--- config.mk ---
export PLATFORM = asap7
export DESIGN_NAME = stc_frame_sync_flat
export DESIGN_NICKNAME = d
export VERILOG_FILES = /design/src/rtl/stc_frame_sync_if.sv /design/src/rtl/stc_frame_sync.sv /design/src/flat_wrapper.sv
export SDC_FILE = /design/constraint.sdc
export NUM_CORES = 1
export LEC_CHECK = 0
export ABC_AREA = 1
export BUFFER_PORTS_ARGS = -buffer_cell BUFx2_ASAP7_75t_R
export CAP_MARGIN = 10
export CORE_MARGIN = 1
export CORE_UTILIZATION = 45
export CORNER = BC
export DETAILED_ROUTE_END_ITERATION = 8
export HOLD_SLACK_MARGIN = 5.0
export PLACE_DENSITY = 0.67
export SYNTH_ARGS = -nofsm -noshare
export SYNTH_HDL_FRONTEND = slang
export SYNTH_SLANG_ARGS = --single-unit
--- constraint.sdc ---
# times in ps, capacitances in fF
create_clock -name clk -period 1300 [get_ports clk]
set_clock_uncertainty 15 [all_clocks]
set_input_delay 65 -clock clk [delete_from_list [all_inputs] [get_ports clk]]
set_output_delay 65 -clock clk [all_outputs]
set_load 1 [all_outputs]
--- src/rtl/stc_frame_sync_if.sv ---
// Bit-stream bus between the STC derandomizer, the frame synchronizer and the downstream deframer.
// The master drives the input stream and the slave (the synchronizer) returns the corrected stream and status.
interface stc_frame_sync_if;
  logic       bitInputEn;
  logic       bitInput;
  logic       bitOutputEn;
  logic       bitOutput;
  logic       frameStart;
  logic       locked;
  logic [1:0] syncState;
  logic       inverted;

  modport master (
    output bitInputEn, bitInput,
    input  bitOutputEn, bitOutput, frameStart, locked, syncState, inverted
  );

  modport slave (
    input  bitInputEn, bitInput,
    output bitOutputEn, bitOutput, frameStart, locked, syncState, inverted
  );
endinterface

--- src/rtl/stc_frame_sync.sv ---
// Bit-serial STC frame synchronizer: correlates a sliding window against the sync word in both
// polarities and runs a search/verify/lock/flywheel tracker over the frame period.
module stc_frame_sync #(
  parameter int SYNC_W  = 32,
  parameter int FRAME_W = 16
) (
  input  logic               clk,
  input  logic               reset,
  input  logic [SYNC_W-1:0]  syncPattern,
  input  logic [SYNC_W-1:0]  syncMask,
  input  logic [FRAME_W-1:0] frameLength,
  input  logic [3:0]         searchTol,
  input  logic [3:0]         lockTol,
  input  logic [2:0]         verifyCount,
  input  logic [2:0]         flywheelCount,
  stc_frame_sync_if.slave    bus
);

  localparam int CNT_W = $clog2(SYNC_W + 1);

  typedef enum logic [1:0] {
    SEARCH   = 2'd0,
    VERIFY   = 2'd1,
    LOCK     = 2'd2,
    FLYWHEEL = 2'd3
  } state_t;

  function automatic logic [CNT_W-1:0] popcount(input logic [SYNC_W-1:0] v);
    logic [CNT_W-1:0] n;
    n = '0;
    for (int i = 0; i < SYNC_W; i++) begin
      n = n + CNT_W'(v[i]);
    end
    return n;
  endfunction

  state_t             state, state_nxt;
  logic [SYNC_W-1:0]  window, win_nxt;
  logic [FRAME_W-1:0] bit_count, count_nxt;
  logic [2:0]         hits, hits_nxt;
  logic [3:0]         misses, misses_nxt;
  logic               invert, invert_nxt;
  logic               frame_start_nxt;

  logic [CNT_W-1:0]   d_true, d_inv;
  logic               lock_hit, at_check, short_frame, sync_evt;

  logic               vld_p1;
  logic               bit_out_p1;
  logic               frame_start_p1;

  // Stage 0: window update, distance measurement and tracker next-state
  always_comb begin
    state_nxt   = state;
    count_nxt   = bit_count;
    hits_nxt    = hits;
    misses_nxt  = misses;
    invert_nxt  = invert;
    sync_evt    = 1'b0;

    win_nxt     = {window[SYNC_W-2:0], bus.bitInput};
    d_true      = popcount((win_nxt ^ syncPattern) & syncMask);
    d_inv       = popcount((win_nxt ^ ~syncPattern) & syncMask);
    lock_hit    = (invert ? d_inv : d_true) <= CNT_W'(lockTol);
    at_check    = (bit_count == frameLength - FRAME_W'(1));
    short_frame = (frameLength < FRAME_W'(SYNC_W + 1));

    if (short_frame) begin
      // A frame shorter than the sync word cannot be tracked; keep hunting.
      state_nxt  = SEARCH;
      count_nxt  = '0;
      hits_nxt   = '0;
      misses_nxt = '0;
    end else begin
      unique case (state)
        SEARCH: begin
          count_nxt = '0;
          if (d_true <= CNT_W'(searchTol) || d_inv <= CNT_W'(searchTol)) begin
            // True polarity takes priority when both correlate.
            invert_nxt = !(d_true <= CNT_W'(searchTol));
            hits_nxt   = 3'd1;
            misses_nxt = '0;
            sync_evt   = 1'b1;
            state_nxt  = (verifyCount <= 3'd1) ? LOCK : VERIFY;
          end
        end
        default: begin
          if (at_check) begin
            count_nxt = '0;
            sync_evt  = 1'b1;
            unique case (state)
              VERIFY: begin
                if (lock_hit) begin
                  hits_nxt = hits + 3'd1;
                  if ({1'b0, hits} + 4'd1 >= {1'b0, verifyCount}) state_nxt = LOCK;
                end else begin
                  state_nxt = SEARCH;
                  hits_nxt  = '0;
                end
              end
              LOCK: begin
                if (!lock_hit) begin
                  state_nxt  = FLYWHEEL;
                  misses_nxt = 4'd1;
                end
              end
              default: begin
                if (lock_hit) begin
                  state_nxt  = LOCK;
                  misses_nxt = '0;
                end else if (misses + 4'd1 > {1'b0, flywheelCount}) begin
                  state_nxt  = SEARCH;
                  misses_nxt = '0;
                  hits_nxt   = '0;
                end else begin
                  misses_nxt = misses + 4'd1;
                end
              end
            endcase
          end else begin
            count_nxt = bit_count + FRAME_W'(1);
          end
        end
      endcase
    end

    frame_start_nxt = sync_evt && (state_nxt == LOCK || state_nxt == FLYWHEEL);
  end

  always_ff @(posedge clk) begin
    if (!reset) begin
      state          <= SEARCH;
      window         <= '0;
      bit_count      <= '0;
      hits           <= '0;
      misses         <= '0;
      invert         <= 1'b0;
      vld_p1         <= 1'b0;
      bit_out_p1     <= 1'b0;
      frame_start_p1 <= 1'b0;
    end else if (bus.bitInputEn) begin
      state          <= state_nxt;
      window         <= win_nxt;
      bit_count      <= count_nxt;
      hits           <= hits_nxt;
      misses         <= misses_nxt;
      invert         <= invert_nxt;
      vld_p1         <= 1'b1;
      bit_out_p1     <= bus.bitInput ^ invert_nxt;
      frame_start_p1 <= frame_start_nxt;
    end else begin
      vld_p1         <= 1'b0;
      frame_start_p1 <= 1'b0;
    end
  end

  // Stage 1: registered outputs
  assign bus.bitOutputEn = vld_p1;
  assign bus.bitOutput   = bit_out_p1;
  assign bus.frameStart  = frame_start_p1;
  assign bus.locked      = (state == LOCK) || (state == FLYWHEEL);
  assign bus.syncState   = state;
  assign bus.inverted    = invert;

endmodule

--- src/flat_wrapper.sv ---
// flat-port wrapper written by rule: the top's interface ports become plain ports
module stc_frame_sync_flat 
#(
  parameter int SYNC_W  = 32,
  parameter int FRAME_W = 16
)
  (clk, reset, syncPattern, syncMask, frameLength, searchTol, lockTol, verifyCount, flywheelCount, bus_bitInputEn, bus_bitInput, bus_bitOutputEn, bus_bitOutput, bus_frameStart, bus_locked, bus_syncState, bus_inverted);
  stc_frame_sync_if bus_i ();
  input  logic clk;
  input  logic reset;
  input  logic [SYNC_W-1:0] syncPattern;
  input  logic [SYNC_W-1:0] syncMask;
  input  logic [FRAME_W-1:0] frameLength;
  input  logic [3:0] searchTol;
  input  logic [3:0] lockTol;
  input  logic [2:0] verifyCount;
  input  logic [2:0] flywheelCount;
  input wire logic [$bits(bus_i.bitInputEn)-1:0] bus_bitInputEn;
  input wire logic [$bits(bus_i.bitInput)-1:0] bus_bitInput;
  output wire logic [$bits(bus_i.bitOutputEn)-1:0] bus_bitOutputEn;
  output wire logic [$bits(bus_i.bitOutput)-1:0] bus_bitOutput;
  output wire logic [$bits(bus_i.frameStart)-1:0] bus_frameStart;
  output wire logic [$bits(bus_i.locked)-1:0] bus_locked;
  output wire logic [$bits(bus_i.syncState)-1:0] bus_syncState;
  output wire logic [$bits(bus_i.inverted)-1:0] bus_inverted;
  assign bus_i.bitInputEn = bus_bitInputEn;
  assign bus_i.bitInput = bus_bitInput;
  assign bus_bitOutputEn = bus_i.bitOutputEn;
  assign bus_bitOutput = bus_i.bitOutput;
  assign bus_frameStart = bus_i.frameStart;
  assign bus_locked = bus_i.locked;
  assign bus_syncState = bus_i.syncState;
  assign bus_inverted = bus_i.inverted;
  stc_frame_sync #(.SYNC_W(SYNC_W), .FRAME_W(FRAME_W)) u_core (.clk(clk), .reset(reset), .syncPattern(syncPattern), .syncMask(syncMask), .frameLength(frameLength), .searchTol(searchTol), .lockTol(lockTol), .verifyCount(verifyCount), .flywheelCount(flywheelCount), .bus(bus_i));
endmodule
======== Word-level counts from Yosys, hierarchy flattened ========
Index checks and enable logic that the tools add are counted.
storage, ports and cells
  register bits after elaboration ......... 60
  output and inout port bits .............. 7
operators by class
  add/subtract/negate cells ............... 67
  magnitude comparators ................... 7
  equal/unequal tests ..................... 11
  multiplexer cells ....................... 39
  bitwise logic cells ..................... 6
  reductions and logical operators ........ 11
operators with widths
  cell                                                                      number
  6-bit by 1-bit adder with 6-bit output                                    60
  32-bit AND                                                                2
  32-bit bitwise XOR                                                        2
  16-bit two-way mux                                                        3
  32-bit NOT                                                                1
  4-bit two-way mux                                                         7
  3-bit two-way mux                                                         7
  2-bit two-way mux                                                         10
  6-bit by 4-bit <= comparator with 1-bit output                            3
  16-bit by 1-bit adder with 16-bit output (second input constant)          1
  16-bit equality test                                                      1
  16-bit by 6-bit < comparator with 1-bit output (second input constant)    1
  16-bit by 1-bit subtractor with 16-bit output (second input constant)     1
  2-bit equality test (second input constant)                               4
  1-bit two-way mux                                                         8
  4-bit inequality test (second input constant)                             2
  4-bit one-hot mux with 2 select lines                                     1
  6-bit two-way mux                                                         1
  3-bit by 1-bit inequality test with 1-bit output (second input constant)  2
  3-bit one-hot mux with 2 select lines                                     1
  6-bit AND reduction                                                       1
  5-bit AND reduction                                                       1
  1-bit by 1-bit adder with 2-bit output                                    2
  3-bit by 1-bit adder with 4-bit output (second input constant)            1
  16 further kinds                                                          18

======== Longest topological paths before layout ========
Gate-level depths: netlist of run 1.
  depth in word-level cells ............... 44
  gate-level depth with buffers ........... 28
  gate-level depth less buffers ........... 28

======== Worst setup path before layout of run 1 ========
OpenSTA, ideal clock, no wires.
  path type ............................... input to register
  from .................................... in syncPattern[1]
  to ...................................... reg u_core.hits[0]
  library setup time ...................... 13.1 ps
  arrival time ............................ 684.5 ps
  required time ........................... 1271.9 ps
  path slack .............................. 587.5 ps
  cell stages on the path ................. 28
  buffers on the path ..................... 0
  cells stage by stage .................... XOR2x2 -> AND2x2 -> XNOR2x2 -> FAx1 -> FAx1 -> INVx1 -> FAx1 -> INVx1 -> FAx1 -> INVx1 -> FAx1 -> INVx1 -> FAx1 -> FAx1 -> INVx1 -> FAx1 -> INVx1 -> NAND2x1 -> OA21x2 -> MAJx2 -> MAJx2 -> OA21x2 -> NOR2x1 -> AND2x2 -> OA21x2 -> INVx1 -> NAND3x1 -> AOI21x1
on the way
  longest elaborated chain between the ends .. 41
ends and longest elaborated chain
  element                                               line                   source
  start, declared                                       flat_wrapper.sv:11     input logic [SYNC_W-1:0] syncPattern;
  32-bit NOT                                            stc_frame_sync.sv:63   d_inv = popcount((win_nxt ^ ~syncPattern) & syncMask);
  32-bit bitwise XOR                                    stc_frame_sync.sv:63
  32-bit AND                                            stc_frame_sync.sv:63
  1-bit by 1-bit adder with 2-bit output                stc_frame_sync.sv:32   n = n + CNT_W'(v[i]);
  6-bit by 1-bit adder with 6-bit output (30 in a row)  stc_frame_sync.sv:32
  6-bit two-way mux                                     stc_frame_sync.sv:64   lock_hit = (invert ? d_inv : d_true) <= CNT_W'(lockTol);
  6-bit by 4-bit <= comparator with 1-bit output        stc_frame_sync.sv:64
  3-bit two-way mux                                     stc_frame_sync.sv:93   if (lock_hit) begin
  3-bit one-hot mux with 2 select lines                 stc_frame_sync.sv:91   unique case (state)
  3-bit two-way mux                                     stc_frame_sync.sv:88   if (at_check) begin
  3-bit two-way mux                                     stc_frame_sync.sv:75   unique case (state)
  3-bit two-way mux                                     stc_frame_sync.sv:68   if (short_frame) begin
  end signal, assigned                                  stc_frame_sync.sv:145  hits <= hits_nxt;
  end, declared                                         stc_frame_sync.sv:40   logic [2:0] hits, hits_nxt;
Parallel ways exist; a longest one is shown, timed or not. The select of a mux whose other input is x is not followed.
A chain may end at the register's enable or synchronous reset.

======== Final worst setup path of run 1 ========
  from .................................... reg u_core.window[0]
  to ...................................... reg u_core.hits[0]
on the way
  longest elaborated chain between the ends .. 40
ends and longest elaborated chain
  element                                               line                                        source
  start, declared                                       stc_frame_sync.sv:38                        logic [SYNC_W-1:0] window, win_nxt;
  start signal, assigned                                stc_frame_sync.sv:143                       window <= win_nxt;
  32-bit bitwise XOR (on tied branches)                 stc_frame_sync.sv:62, stc_frame_sync.sv:63
  32-bit AND (on tied branches)                         stc_frame_sync.sv:62, stc_frame_sync.sv:63
  1-bit by 1-bit adder with 2-bit output                stc_frame_sync.sv:32
  6-bit by 1-bit adder with 6-bit output (30 in a row)  stc_frame_sync.sv:32
  6-bit two-way mux                                     stc_frame_sync.sv:64
  6-bit by 4-bit <= comparator with 1-bit output        stc_frame_sync.sv:64
  3-bit two-way mux                                     stc_frame_sync.sv:93
  3-bit one-hot mux with 2 select lines                 stc_frame_sync.sv:91
  3-bit two-way mux                                     stc_frame_sync.sv:88
  3-bit two-way mux                                     stc_frame_sync.sv:75
  3-bit two-way mux                                     stc_frame_sync.sv:68
Parallel ways exist; a longest one is shown, timed or not. The select of a mux whose other input is x is not followed.

==> results of run 1 <==
==> synthesized netlist by cell type, drive strengths merged <==
library cell	n	area (µm²)
INV	218	9.61
NOR2	76	6.82
DFFHQN	59	17.2
XOR2	57	9.19
NAND2	56	5.13
FA	48	9.80
AND2	47	4.23
AO22	30	3.94
OAI21	30	3.50
AO21	26	2.27
AND3	24	3.27
AOI21	21	2.45
NAND3	20	3.47
BUF	15	1.49
OA21	11	1.12
XNOR2	10	1.60
MAJ	8	1.05
NOR3	5	0.933
OA211	4	0.467
OR4	3	0.306
AND4	2	0.233
AND5	2	0.233
OR2	2	0.175
OR3	2	0.175
AO221	1	0.146
OA22	1	0.146
==> worst max-delay path, delay by kind of cell, from the launching register on <==
kind | cells | cell delay, ps
AO/OA/AOI/OAI | 4 | 67
XOR/XNOR | 2 | 54
adder cells (fa/ha/maj) | 10 | 341
buffers and inverters | 7 | 108
flip-flops | 1 | 41
AND/OR/NAND/NOR | 5 | 81
==> worst paths after layout <==
| kind | from | end | cells after the start |
|---|---|---|---|
| setup / recovery | u_core.window[0] | u_core.hits[0] | 28 |
| hold / removal | reset | u_core.bit_count[0] | 2 |
| setup reg to reg | u_core.window[0] | u_core.hits[0] | 28 |
| hold reg to reg | u_core.window[30] | u_core.window[30] | 2 |
==> kinds of logic (layout without fill, tap and decap cells) <==
logic type	Yosys count	count (layout)	share of synthesized area (%)
AND/OR/NAND/NOR	239	239	28.1
AO/OA/AOI/OAI	124	124	15.8
adder cells (fa/ha/maj)	56	56	12.2
buffers and inverters	233	338	12.5
XOR/XNOR	67	67	12.1
flip-flops	59	59	19.3
==> area by class of cell <==
class                      count  area [µm²]
multi-input combinational    486        60.7
tap                          102        2.97
inverter                     218        9.61
clock buffer                  15        2.17
fill                        1110        92.3
clock inverter                 1      0.0729
sequential                    59        17.2
timing repair buffer         104        7.58
==> routing by layer <==
layer	vias up	track usage (%)	wire length [µm]
M2	3107	18.7	669
M1	2437	-	-
M5	0	3.70	96
M4	78	2.33	135
M3	249	13.0	653
M7	-	0	0
M6	0	0	0
==> state kept, by name, summed over array words and instances (netlist names) <==
name	flops
u_core.bus.bitOutputEn	1
u_core.misses	3
u_core.bus.frameStart	1
u_core.bus.syncState	2
u_core.hits	3
u_core.window	31
u_core.bus.bitOutput	1
u_core.bus.inverted	1
u_core.bit_count	16
==> metrics by stage <==
stage               power [mW]  hold WS (ps)  setup WS (ps)  instances  util [%]
floorplan                0.524          29.7            587        778         -
global placement         0.562          31.0            545        969      50.9
detailed placement       0.564          32.0            537        969      50.9
CTS                      0.633          21.3            573        985      52.1
global route             0.657          20.4            539        985      52.1
finish                   0.630          23.3            576        985      52.1
==> report_power, final <==
part	total [mW]	switching (mW)	internal, mW
logic	0.479	0.267	0.212
clock network	0.0701	0.0273	0.0428
registers	0.0808	0.00543	0.0754
==> results.md, run 1 <==
- Std-Cell Rows: 51
- Cell Area, Synth: around 90 µm²
- Crit path required time: ~1300 ps
- Flop-to-flop setup slack: between 500 and 600 ps
- CTS Root Buffer Type: BUFx4
- Quantity of gates resized following cts: 0
- Post-route ant nets: 0
- Status: finished, final reports clean
- Commonest non-fill, non-tap cell in the layout: INVx1
- Leak: approximately 65 nW
- Max frequency: roughly 1400 MHz
- # nets final: ~1,000
- Syn_nets: between 900 and 1,000
- Setup CP Type: flip-flop to flip-flop
- WL per Instance: about 1.6 µm
- First-pass GRT wire length: 2.54 mm
- DR vias: between 5,000 and 6,000
- Arrival time at the worst endpoint: around 740 ps
- Die extent in x: around 16 µm
- Final wirelength: about 1.6 mm
- Overflow after GRT: 0
- CTS tree: built
- CP endpoint kind: flip-flop
- Post-DP HPWL: 1.36 mm
- # port buffers: 104
- Pins Over Slew Limit: 0
- Register area share after synthesis: 19.3%
- Ports: about 110
- DIE AREA: 258 µm²
- CTS Hold Buffers Added: 0
- Total CTS buffers: 9
- Slowest cell on the critical path: FAx1
- H-Tree Level Count: 3
- Share of post-route cells with drive strength above 1: between 30% and 40%
- Worst Max-Slew Pin Slew: around 150 ps
- DRC viols: 0
- Crit-path max FO: 7
- TNS Setup: 0 ps
- Mapped Cells: between 700 and 800
- Synth-to-layout area growth: 12.7%
- Fin crit period: about 720 ps
- Final hold vios: 0
- GPL Wtd Cong: 0.576
- Mean Syn Cell Area: roughly 0.11 µm²
- Max-slew headroom: between 50% and 60%
- Endpoints failing setup: 0
- Vias in the first global route: about 5,700
- Cell Pwr Density: approximately 6300 nW/µm²
- Unrepaired setup endpoints after global routing: no
- Post-CTS setup buffer count: 0
- Most frequent cells in the layout: INVx1 (214), BUFx2 (104), NOR2x1 (73)
- CP max stage delay: around 54 ps
- Core Region: slightly below 200 µm²
- GRT Overall Usage: 7.64%
- Max rail drop VDD: 0.00232 V
- First-pass iteration count of the detailed router: 3
- CP dominant cell by count: FAx1
- Initial Utilization: between 40% and 50%
- # Max-Cap Violations: 0
- Clock Sinks: approximately 60
- Synth warn: 1
- Dpl cell area: 98.0 µm²
- N_diodes: 0
- Clk buf depth: 2
- Clock latency at the later pin of the worst-skew pair: roughly 47 ps
- CP startpoint kind: flip-flop
- Die Ht: 16.1 µm
- Post-synth cell types: 39
- Iteration-0 DRC Markers: 83
- Largest net degree at the start of global routing: 33
- Hold Path Class: primary input to flip-flop
- Fin area: 100 µm²
- Tcrit/Tclk final: 55.7%
- Worst-path clk slew: around 17 ps
- Yosys reg bits: 59
- Vias per cell: between 5 and 6
Note: power is estimated with default switching activity, not from simulation.
==> inputs of run 2 (changes only) <==
Clock period 1300 ps to 670 ps, I/O delays scaled along.
==> run 2 against run 1 <==
- the flow now finishes with violations (negative setup slack)
- routed wire length up 4.6%
- fmax up 6.6%
- via count up 1.4%
- final cell count up 1.8%
==> results.md, run 2 (synthesis gave the netlist of run 1 again) <==
- Arrival time at the worst endpoint: 698 ps
- DRT M2 WL: about 680 µm
- # nets final: 1,043
- WL M3: 722 µm
- DP Cell Count: ~980
- First-pass GRT wire length: approximately 2.7 mm
- WHS Path Cells: 3
- Synth-to-layout area growth: 15.2%
- Clock latency at the later pin of the worst-skew pair: roughly 47 ps
- Largest net degree at the start of global routing: 33
- Reg with most FFs: u_core.window
- Max rail drop VDD: 0.00429 V
- Setup ws final: -8.70 ps
- Clk buf depth: 2
- Die Ht: around 16 µm
- Worst r2r path cells: 28
- DR vias: 5,952
- M4 WL post-DR: between 100 and 150 µm
- Clock Sinks: approximately 60
- CP startpoint kind: flip-flop
- Post-DP HPWL: about 1.4 mm
- Commonest non-fill, non-tap cell in the layout: INVx1
- Crit-path max FO: 5
- DIE AREA: around 260 µm²
- DRC viols: 0
- First-pass iteration count of the detailed router: 4
- Max-slew headroom: about 55%
- Overflow after GRT: 0
- Endpoints failing setup: 7
- N_diodes: 0
- # Max-Cap Violations: 0
- H-Tree Level Count: 3
- Failing checks: negative setup slack
- Fin cells: 1,003
- Place WS: -28.0 ps
- Most frequent cells in the layout: INVx1 (211), BUFx2 (108), NOR2x1 (72)
- CP dominant cell by count: FAx1
- Crit path required time: between 600 and 700 ps
- Worst hold-check slack: 7.99 ps
- Total CTS buffers: 9
- Die extent in x: 16.1 µm
- Ports: roughly 110
- Biggest regs: u_core.window x31, u_core.bit_count x16
- Final hold vios: 0
- Hold Path Class: primary input to flip-flop
- Worst Max-Slew Pin Slew: 143 ps
- # port buffers: roughly 100
- Vias in the first global route: between 6,000 and 7,000
- CTS Root Buffer Type: BUFx4
- CP max stage delay: approximately 50 ps
- Pins Over Slew Limit: 0
- Share of post-route cells with drive strength above 1: around a third
- CTS tree: built
- CP endpoint kind: flip-flop
- Initial Utilization: between 40 and 50%
- CP startpoint: u_core.window[0]
- GPL Wtd Cong: around 0.57
- Unrepaired setup endpoints after global routing: yes
- Max FFs per register: 31
- Core Region: 193 µm²
- Vias per cell: 5.93
- Flop-to-flop setup slack: -9 ps
- RR Startpoint: u_core.window[0]
- Tcrit/Tclk final: 101%
- FF-to-FF End: u_core.hits[1]
- Leak: roughly 67 nW
- TNS Setup: -41.3 ps
- Std-Cell Rows: 51
- Post-route ant nets: 0
- DR top layer: M5
- Worst-path clk slew: around 16 ps
- Slowest cell on the critical path: FAx1
- Iteration-0 DRC Markers: around 120
- Final wirelength: between 1.5 and 2 mm
- Cell Pwr Density: roughly 13,000 nW/µm²
- WL per Instance: between 1.5 and 2 µm
- Hold Startpoint: bus_bitInputEn
- Setup CP Type: flip-flop to flip-flop
- Max frequency: ~1500 MHz
- Status: finished with violations
- Hold endpoint: u_core.bit_count[0]
- GRT Overall Usage: approximately 8.2%
- Fin crit period: 679 ps
run 2: changes by cell type in the layout (fill, tap and decap cells not counted), moves of 2 or more:
cell     previous run  this run
BUFx12              2         0
BUFx2             104       108
BUFx3               0        12
BUFx6f              0         3
INVx1             214       211
INVx2               3         5
NAND3x1            18        14
NAND3x2             2         6
run 2: area by class of cell:
cell class                 count  area [µm²]
clock buffer                  13        1.71
clock inverter                 2       0.175
fill                        1104        90.1
inverter                     218        9.67
multi-input combinational    486        61.4
sequential                    59        17.2
tap                          102        2.97
timing repair buffer         123        9.36
run 2: what timing repair did:
action,4_1_cts,5_1_grt
pin swaps,30,11
setup endpoints to repair,10,11
hold buffers,4,0
gates resized for setup,13,0
setup buffers,4,1
hold endpoints to repair,7,0
run 2: critical path, delay by kind of cell (launching register included):
kind	cells	cell delay, ps
flops	1	42
fa+ha+maj	10	331
buf+inv	7	102
xor+xnor	2	56
compound gates	5	65
simple gates	4	51
run 2: metal layers:
metal	up-vias	track usage (%)
M1	2471	-
M2	3159	19.1
M3	241	14.8
M4	81	2.97
M5	0	3.24
M6	0	0
M7	-	0
run 2: through the flow:
step	util [%]	total power, mW	area, µm²
2_1_floorplan	-	1.02	89.0
3_3_place_gp	51.4	1.16	99.0
3_5_place_dp	51.4	1.16	99.0
4_1_cts	53.1	1.33	102
5_1_grt	53.2	1.38	102
6_report	53.2	1.33	102
run 2: worst max path at each step:
| stage | to | cells past startpoint |
|---|---|---|
| after floorplan | u_core.hits[0] | 28 |
| after detailed placement | u_core.hits[1] | 29 |
| after CTS | u_core.hits[1] | 28 |
| after global placement | u_core.bus.syncState[0] | 27 |
| final | u_core.hits[1] | 28 |
| after global routing | u_core.hits[1] | 28 |
run 2: power breakdown:
| part | internal [mW] | switching (mW) | total, mW |
|---|---|---|---|
| Combinational | 0.492 | 0.560 | 1.05 |
| Clock | 0.0644 | 0.0543 | 0.119 |
| Sequential | 0.146 | 0.0106 | 0.157 |
==> inputs of run 3 (changes only) <==
Settings changed: CORE_MARGIN 1 to 1.2, CORE_UTILIZATION 45 to 25, PLACE_DENSITY 0.67 to not set.
==> run 3 against run 2 <==
- the flow now finishes without violations
- combinational power hardly changed
- final area grew 1.4%
- die area grew 75%
- clock power increased by 36%
- core utilization down 24 points
- first-iteration DRC count fell by 56%
- critical path depth grew 1
- sequential share of layout area shrank 0.24 points
- fmax is 1.8% higher
- count of clock-buffer cells in the layout up 1
- sequential cell count is the same
- non-clock buffer count down 3
- critical path type unchanged
==> results.md, run 3 (synthesis gave the netlist of run 1 again) <==
- Arrival time at the worst endpoint: 687 ps
- First-pass GRT wire length: around 2.9 mm
- Clk buf depth: 2
- Tcrit/Tclk final: between 90 and 100%
- Most frequent cells in the layout: INVx1 (210), BUFx2 (110), NOR2x1 (72)
- Largest net degree at the start of global routing: 33
- Final Util: ~30%
- CTS tree: built
- CP max stage delay: approximately 50 ps
- GRT Overall Usage: under 10%
- # port buffers: 104
- Core Region: 350 µm²
- Commonest non-fill, non-tap cell in the layout: INVx1
- WL per Instance: between 1.5 and 2 µm
- Setup CP Type: flip-flop to flip-flop
- Cell Pwr Density: between 10,000 and 15,000 nW/µm²
- Status: finished, final reports clean
- # nets final: around 1,000
- Post-DP HPWL: about 1.6 mm
- Worst-path clk slew: between 15 and 20 ps
- Worst hold-check slack: ~8 ps
- First-pass iteration count of the detailed router: 4
- Ports: ~110
- Final wirelength: around 1.8 mm
- Hold Path Class: primary input to flip-flop
- Slowest cell on the critical path: FAx1
- Synth-to-layout area growth: 16.8%
- Iteration-0 DRC Markers: 53
- Die extent in x: ~21 µm
- Crit path required time: ~700 ps
- Max frequency: between 1500 and 2000 MHz
- Fin crit period: 666 ps
- Sequential cell area: between 15 and 20 µm²
- Vias per cell: 5.71
- N_diodes: 0
- CP startpoint kind: flip-flop
- Place WS: -30.1 ps
- Setup ws final: 3.57 ps
- Reg with most FFs: u_core.window
- Clock Sinks: a little under 60
- Endpoints failing setup: 0
- M4 WL post-DR: roughly 130 µm
- Share of post-route cells with drive strength above 1: about a third
- H-Tree Level Count: 3
- WL M3: around 840 µm
- Die Ht: about 21 µm
- Delay-heaviest family, CP: adder cells
- CTS Root Buffer Type: BUFx4
- Max rail drop VDD: approximately 0.0035 V
- Vias in the first global route: ~6,000
- Max-slew headroom: a little over half
- Max FFs per register: 31
- Footprint of the multi-input gates: ~61 µm²
- DRT M2 WL: 711 µm
- Crit-path max FO: 5
- Total CTS buffers: 9
- CP dominant cell by count: FAx1
- DR vias: roughly 6,000
- Std-Cell Rows: 69
- Initial Utilization: about a quarter
- Fillcell total: roughly 1,700
- CP endpoint kind: flip-flop
- Biggest regs: u_core.window x31, u_core.bit_count x16
- Worst path bufs/invs: 8
- Overflow after GRT: 0
- Pins Over Slew Limit: 0
- Leak: 67.3 nW
- GPL Wtd Cong: ~0.53
- # Max-Cap Violations: 0
- DRC viols: 0
- Final hold vios: 0
- Clock latency at the later pin of the worst-skew pair: 49 ps
- DIE AREA: between 400 and 500 µm²
- Unrepaired setup endpoints after global routing: yes
- Post-route ant nets: 0
- Worst Max-Slew Pin Slew: around 150 ps
## run 3: cell count changes in the layout (fill, tap and decap cells not counted), sizes merged
cell  previous run  this run
BUF            136       134
## run 3: timing repair
item / 4_1_cts / 5_1_grt
hold buffers: 4 / 1
hold endpoints to repair: 7 / 1
pin swaps: 9 / 21
setup buffers: 1 / 1
endpoints found under the setup margin: 9 / 11
resized for setup: 5 / 5
## run 3: per-stage QoR
step | power, mW | std cells | area [µm²] | TNS, ps
after floorplan | 1.02 | 778 | 89.0 | 0
after global placement | 1.15 | 1014 | 100 | -179
after detailed placement | 1.16 | 1014 | 100 | -248
after CTS | 1.35 | 1035 | 103 | -1.96
after global routing | 1.41 | 1037 | 104 | -187
final | 1.35 | 1037 | 104 | 0
## run 3: path summary, 6_finish.rpt
check / startpoint / endpoint / slack [ps] / cells past startpoint
worst max-delay path: u_core.window[0] / u_core.hits[0] / 4 / 29
worst max register to register: u_core.window[0] / u_core.hits[0] / 4 / 29
worst min register to register: u_core.window[30] / u_core.window[30] / 32 / 2
worst min-delay path: bus_bitInputEn / u_core.bit_count[1] / 8 / 3
## run 3: power by group
part,leakage (nW),internal (mW),switching (mW)
registers,9.70,0.146,0.0106
logic,55.2,0.479,0.553
clock network,2.46,0.105,0.0569
## run 3: cell type report
| cell class | instances | share of cell area (%) |
|---|---|---|
| tap | 138 | 3.87 |
| timing repair buffer | 120 | 8.74 |
| sequential | 59 | 16.6 |
| clock buffer | 14 | 2.44 |
| inverter | 218 | 9.30 |
| clock inverter | 2 | 0.168 |
| multi-input combinational | 486 | 58.9 |
## run 3: layer usage
metal  share of wire [%]  GRT usage [%]  up-vias
M1                     -              -     2468
M2                    39           10.7     3146
M3                    46           9.63      212
M4                   7.3           1.94       98
M5                   7.1           2.34        2
M6                     0              0        0
M7                     0              0        -
## run 3: worst register-to-register path, delay by kind of cell, from the launching register on
| family | cells | stage delay, ps |
|---|---|---|
| XOR/XNOR | 2 | 56 |
| buffers and inverters | 8 | 119 |
| adder cells (fa/ha/maj) | 10 | 309 |
| AO/OA/AOI/OAI | 5 | 64 |
| AND/OR/NAND/NOR | 4 | 51 |
| flip-flops | 1 | 42 |
